[src/rtl/accel_host_loader.sv]
// Host command front end: streams host words into imem/dmem, starts the core, waits for halt, streams dmem back.
// Latency: load writes in the accept cycle; readback is 2 cycles per byte minimum; in_ready is dropped in RUN/READ states.
module accel_host_loader #(
    parameter int IMEM_DEPTH = 16,
    parameter int DMEM_DEPTH = 32,
    parameter int DATA_W     = 8,
    parameter int INSTR_W    = 32,
    localparam int IA_W      = $clog2(IMEM_DEPTH),
    localparam int DA_W      = $clog2(DMEM_DEPTH)
) (
    input  logic               clk,
    input  logic               rst_n,
    input  logic               in_valid,
    output logic               in_ready,
    input  logic [INSTR_W-1:0] in_data,
    output logic               out_valid,
    input  logic               out_ready,
    output logic [DATA_W-1:0]  out_data,
    output logic               imem_we,
    output logic [IA_W-1:0]    imem_addr,
    output logic [INSTR_W-1:0] imem_wdata,
    output logic               dmem_we,
    output logic               dmem_re,
    output logic [DA_W-1:0]    dmem_addr,
    output logic [DATA_W-1:0]  dmem_wdata,
    input  logic [DATA_W-1:0]  dmem_rdata,
    output logic               core_start,
    input  logic               core_halted,
    output logic               busy,
    output logic               run_done
);

    typedef enum logic [2:0] {
        S_IDLE, S_LOAD, S_RUN_PULSE, S_RUN_WAIT, S_READ_REQ, S_READ_OUT
    } state_t;

    typedef enum logic [1:0] {
        CMD_LOAD_I = 2'b00,
        CMD_LOAD_D = 2'b01,
        CMD_RUN    = 2'b10,
        CMD_READ   = 2'b11
    } cmd_t;

    state_t state, state_nxt;
    logic              armed;
    logic [DA_W-1:0]   cur;
    logic [5:0]        rem;
    logic              sel_dmem;
    logic [DATA_W-1:0] hold;
    logic              hold_vld;
    logic              hdr_acc, step;

    cmd_t              hdr_cmd;
    logic [DA_W-1:0]   hdr_base;
    logic [5:0]        hdr_cnt;

    assign hdr_cmd  = cmd_t'(in_data[31:30]);
    assign hdr_base = in_data[16 +: DA_W];
    assign hdr_cnt  = in_data[13:8];

    always_ff @(posedge clk or negedge rst_n) begin
        if (!rst_n) state <= S_IDLE;
        else        state <= state_nxt;
    end

    always_comb begin
        state_nxt  = state;
        in_ready   = 1'b0;
        imem_we    = 1'b0;
        dmem_we    = 1'b0;
        dmem_re    = 1'b0;
        core_start = 1'b0;
        run_done   = 1'b0;
        out_valid  = 1'b0;
        hdr_acc    = 1'b0;
        step       = 1'b0;
        case (state)
            S_IDLE: begin
                // armed keeps in_ready low until the first edge after reset release
                in_ready = armed;
                if (in_valid && armed) begin
                    hdr_acc = 1'b1;
                    case (hdr_cmd)
                        CMD_LOAD_I, CMD_LOAD_D: if (hdr_cnt != 6'd0) state_nxt = S_LOAD;
                        CMD_RUN:                state_nxt = S_RUN_PULSE;
                        CMD_READ:               if (hdr_cnt != 6'd0) state_nxt = S_READ_REQ;
                        default:                state_nxt = S_IDLE;
                    endcase
                end
            end
            S_LOAD: begin
                in_ready = 1'b1;
                if (in_valid) begin
                    step = 1'b1;
                    if (sel_dmem) dmem_we = 1'b1;
                    else          imem_we = 1'b1;
                    if (rem == 6'd1) state_nxt = S_IDLE;
                end
            end
            S_RUN_PULSE: begin
                core_start = 1'b1;
                state_nxt  = S_RUN_WAIT;
            end
            S_RUN_WAIT: begin
                if (core_halted) begin
                    run_done  = 1'b1;
                    state_nxt = S_IDLE;
                end
            end
            S_READ_REQ: begin
                dmem_re   = 1'b1;
                state_nxt = S_READ_OUT;
            end
            S_READ_OUT: begin
                out_valid = 1'b1;
                if (out_ready) begin
                    step      = 1'b1;
                    state_nxt = (rem == 6'd1) ? S_IDLE : S_READ_REQ;
                end
            end
            default: state_nxt = S_IDLE;
        endcase
    end

    always_ff @(posedge clk or negedge rst_n) begin
        if (!rst_n) begin
            armed    <= 1'b0;
            cur      <= '0;
            rem      <= '0;
            sel_dmem <= 1'b0;
            hold     <= '0;
            hold_vld <= 1'b0;
        end else begin
            armed <= 1'b1;
            if (hdr_acc) begin
                cur      <= hdr_base;
                rem      <= hdr_cnt;
                sel_dmem <= (hdr_cmd == CMD_LOAD_D);
            end else if (step) begin
                cur <= cur + 1'b1;
                rem <= rem - 1'b1;
            end
            // First READ_OUT cycle forwards dmem_rdata directly; later cycles replay the captured byte
            if (state == S_READ_REQ) begin
                hold_vld <= 1'b0;
            end else if (state == S_READ_OUT && !hold_vld) begin
                hold     <= dmem_rdata;
                hold_vld <= 1'b1;
            end
        end
    end

    assign imem_addr  = cur[IA_W-1:0];
    assign dmem_addr  = cur;
    assign imem_wdata = imem_we ? in_data : '0;
    assign dmem_wdata = dmem_we ? in_data[DATA_W-1:0] : '0;
    assign out_data   = out_valid ? (hold_vld ? hold : dmem_rdata) : '0;
    assign busy       = (state != S_IDLE);

endmodule
[config.mk]
export PLATFORM = asap7
export DESIGN_NAME = accel_host_loader
export DESIGN_NICKNAME = d
export VERILOG_FILES = /design/src/rtl/accel_host_loader.sv
export SDC_FILE = /design/constraint.sdc
export NUM_CORES = 1
export LEC_CHECK = 0
export BUFFER_PORTS_ARGS = -buffer_cell BUFx2_ASAP7_75t_R
export CORE_MARGIN = 0.75
export CORE_UTILIZATION = 49
export CORNER = BC
export CTS_CLUSTER_SIZE = 16
export DETAILED_ROUTE_END_ITERATION = 10
export GPL_ROUTABILITY_DRIVEN = 0
export PLACE_DENSITY = 0.93
export SYNTH_ARGS = -nofsm -noshare
export SYNTH_HDL_FRONTEND = slang
export SYNTH_SLANG_ARGS = --single-unit
[constraint.sdc]
# times in ps, capacitances in fF
create_clock -name clk -period 239 [get_ports clk]
set_input_delay 47.8 -clock clk [delete_from_list [all_inputs] [get_ports clk]]
set_output_delay 47.8 -clock clk [all_outputs]
set_load 3 [all_outputs]
==> results by group <==
Yosys
  • Complex-gate fraction of the synthesized area: 26.3%
  • Largest family of logic cells by synthesized area: simple AND/OR/NAND/NOR gates
  • Netlist Area Pre-Place: 31.0 um^2
  • Synth area leader: DFFASRHQNx1
  • Yosys reg bits: 25
  • Xor/xnor cell area share of the yosys netlist: 0%
  • Commonest cells in the netlist: AND3x1, DFFASRHQNx1, NAND2x1
  • Ys flop type: DFFASRHQNx1
  • Simple-gate share of the synthesized area: between 30 and 40%
  • Syn. warnings: 1
  • Async SR Flop Fraction: 100%
  • Synth top area share: 30.5%
  • Avg Cell Area, Syn: 0.129 um^2
  • Area contributors post-synth: DFFASRHQNx1, AND3x1, NAND2x1
  • Most common cell in the netlist: AND3x1
  • Sequential-to-total area share from yosys stat: 30.5%
  • Cells after synthesis: 240
  • Synthesized-area fraction occupied by adder cells: 0%
  • Synth cell types: 39

Global route
  • First-pass GRT wire length: 1290 um
  • Largest net degree at the start of global routing: 27
  • Total gr overflow: 0
  • Via count of the first global-routing pass: 2,869
  • GRT Overall Usage: 11.0%

Setup path
  • Delay-heaviest family, CP: simple AND/OR/NAND/NOR gates
  • Worst setup EP type: primary output
  • CP max stage delay: slightly above 50 ps
  • WP data required: 191 ps
  • Crit path cell chain: INVx1 > AND4x2 > BUFx6f > AND3x1 > BUFx3
  • Maximum fanout along the worst path: 18
  • Critical path type: reg2out
  • Buf/Inv on CP: 3
  • Slowest stage cell on the critical path: DFFASRHQNx1
  • CP Launch Type: flip-flop
  • Crit path DAT: 194 ps

Detailed routing
  • First DRT Iteration DRCs: 98
  • WL final: 850 um
  • Routed vias/inst: 7.05
  • M3 wire length: 426 um
  • WL per Instance: 1.92 um
  • Via count: 3,124
  • Post-route DRC: 0
  • Wire length on M2: 258 um
  • Routed Antenna Nets: 0
  • 1st-pass router iterations: 4
  • DR WL M4: 126 um

Run
  • Max_cap viols: 0

Finish
  • Nets: 431
  • Syn-to-layout area delta: 42.4%
  • Fin area: 44.2 um^2
  • Fraction of layout cells with a size suffix above 1: 53.8%
  • Inserted Diodes: 0

Die
  • Die H: about 9.5 um
  • Chip width: 9.46 um
  • Ports: 110
  • Area of the die: 89.5 um^2
  • Core Region: 62.2 um^2
  • Starting Density: 49.9%
  • Rows: 29

Timing
  • Final setup skew: 4.25 ps
  • Tcrit/Tclk final: 101%
  • Final worst slack: -2.76 ps
  • Setup_tns: -36.8 ps
  • Fmax: 4.14 GHz
  • Slew at the pin closest to its max-slew limit: 84.7 ps
  • Final setup vio count: 26
  • Final hold vios: 0
  • Max-slew headroom: between 70 and 80%
  • Min Tclk post-route: 242 ps
  • RSZ-0062 raised after global routing: yes
  • Slew Viols, Final: 0

Power
  • Total power per unit cell area: 31,200 nW/um^2
  • VDD IR-drop max: 6720 uV
  • P_leak: 0.0273 uW

Run status
  • Status: complete, but fails checks
  • Violated checks: negative setup slack

Clocking
  • Clk sinks: 25
  • Root buffer cell: BUFx2
  • CTS tree: built
  • Cts hold-fix bufs: 0
  • Clk Latency, worst-skew pair: between 30 and 40 ps
  • CTS buffer count: 3
  • Clock tree buffer depth: 2
  • H-tree depth: 1
  • CTS clock-pin slew for the worst setup and hold paths: 35 ps

Place
  • Port-buffer cells: between 100 and 150
  • Dpl cell area: 40.6 um^2
  • Dpl ws: 16.5 ps
  • Final HPWL DP: 612 um

Worst hold path
  • Hold Path Class: in2async
## state kept, by name (all words and copies together) (netlist names)
register,count
hold,8
rem,6
dmem_addr,5
state,3
armed,1
hold_vld,1
sel_dmem,1
## where the power goes
group / total (uW) / internal, uW / switching [uW]
sequential: 364 / 267 / 97.3
clock: 72.8 / 20.3 / 52.6
combinational: 944 / 458 / 486
total: 1380 / 745 / 636
## cells in the final DEF (no fill, tap or decap), drive strengths merged
cell,Yosys,layout
OA21,13,13
OR3,7,7
NAND2,23,23
OAI21,2,2
NOR2,4,5
AOI22,3,3
AO221,6,6
AOI221,3,3
AO22,5,5
OA211,11,11
OA33,1,1
BUF,24,141
DFFASRHQN,25,25
AND3,40,41
AOI21,4,4
OAI22,3,3
AO32,1,1
INV,20,21
OR4,8,8
AO31,1,1
OR2,5,5
OA31,2,2
AND5,2,2
AND2,11,11
AO21,4,4
NOR3,1,1
AND4,7,7
AOI211,3,3
TIEHI,1,26
## cell families after synthesis
group	after synthesis
other	1
flip-flops	25
buffers and inverters	44
AO/OA/AOI/OAI	62
AND/OR/NAND/NOR	108
## layout make-up
| class | instances | area, um^2 |
|---|---|---|
| inverter | 20 | 0.977 |
| clock buffer | 3 | 0.219 |
| tap | 58 | 1.69 |
| timing repair buffer | 138 | 11.8 |
| clock inverter | 1 | 0.0875 |
| multi-input combinational | 172 | 18.8 |
| tie | 26 | 1.14 |
| fill | 290 | 17.9 |
| sequential | 25 | 9.48 |
## worst paths after layout
path	from	end	slack (ps)	depth (start not counted)
min in group clk	dmem_rdata[2]	hold[2]$_DFFE_PN0P_	21	2
worst min register to register	rem[5]$_DFFE_PN0P_	rem[5]$_DFFE_PN0P_	48	1
max in group asynchronous	rst_n	rem[5]$_DFFE_PN0P_	203	1
worst min-delay path	rst_n	dmem_addr[3]$_DFFE_PN0P_	15	1
worst max-delay path	state[0]$_DFFE_PN0P_	imem_wdata[7]	-3	5
worst max register to register	state[2]$_DFFE_PN0P_	rem[0]$_DFFE_PN0P_	9	8
## timing repair
action / 4_1_cts / 5_1_grt
gates resized for setup: 21 / 39
hold endpoints to repair: 0 / 0
cloned: 1 / 1
pin swaps: 5 / 13
setup buffers: 9 / 9
endpoints found under the setup margin: 45 / 49
## stage by stage
| stage | instances | hold slack [ps] | util [%] | total power, uW |
|---|---|---|---|---|
| 6_report | 443 | 14.6 | 71.1 | 1380 |
| 5_1_grt | 443 | 15.5 | 71.1 | 1420 |
| 4_1_cts | 433 | 16.7 | 67.9 | 1300 |
| 3_5_place_dp | 419 | 45.6 | 65.3 | 1180 |
| 3_3_place_gp | 419 | 45.5 | 65.3 | 1170 |
| 2_1_floorplan | 265 | 30.9 | - | 1050 |
## layer usage
layer	vias up	track usage [%]	share of wire (%)
M7	-	0	0
M4	51	5.51	15
M3	271	22.9	50
M5	0	3.39	4.6
M1	1138	-	-
M2	1664	22.0	30
M6	0	0	0
(Power assumes the default switching activity.)
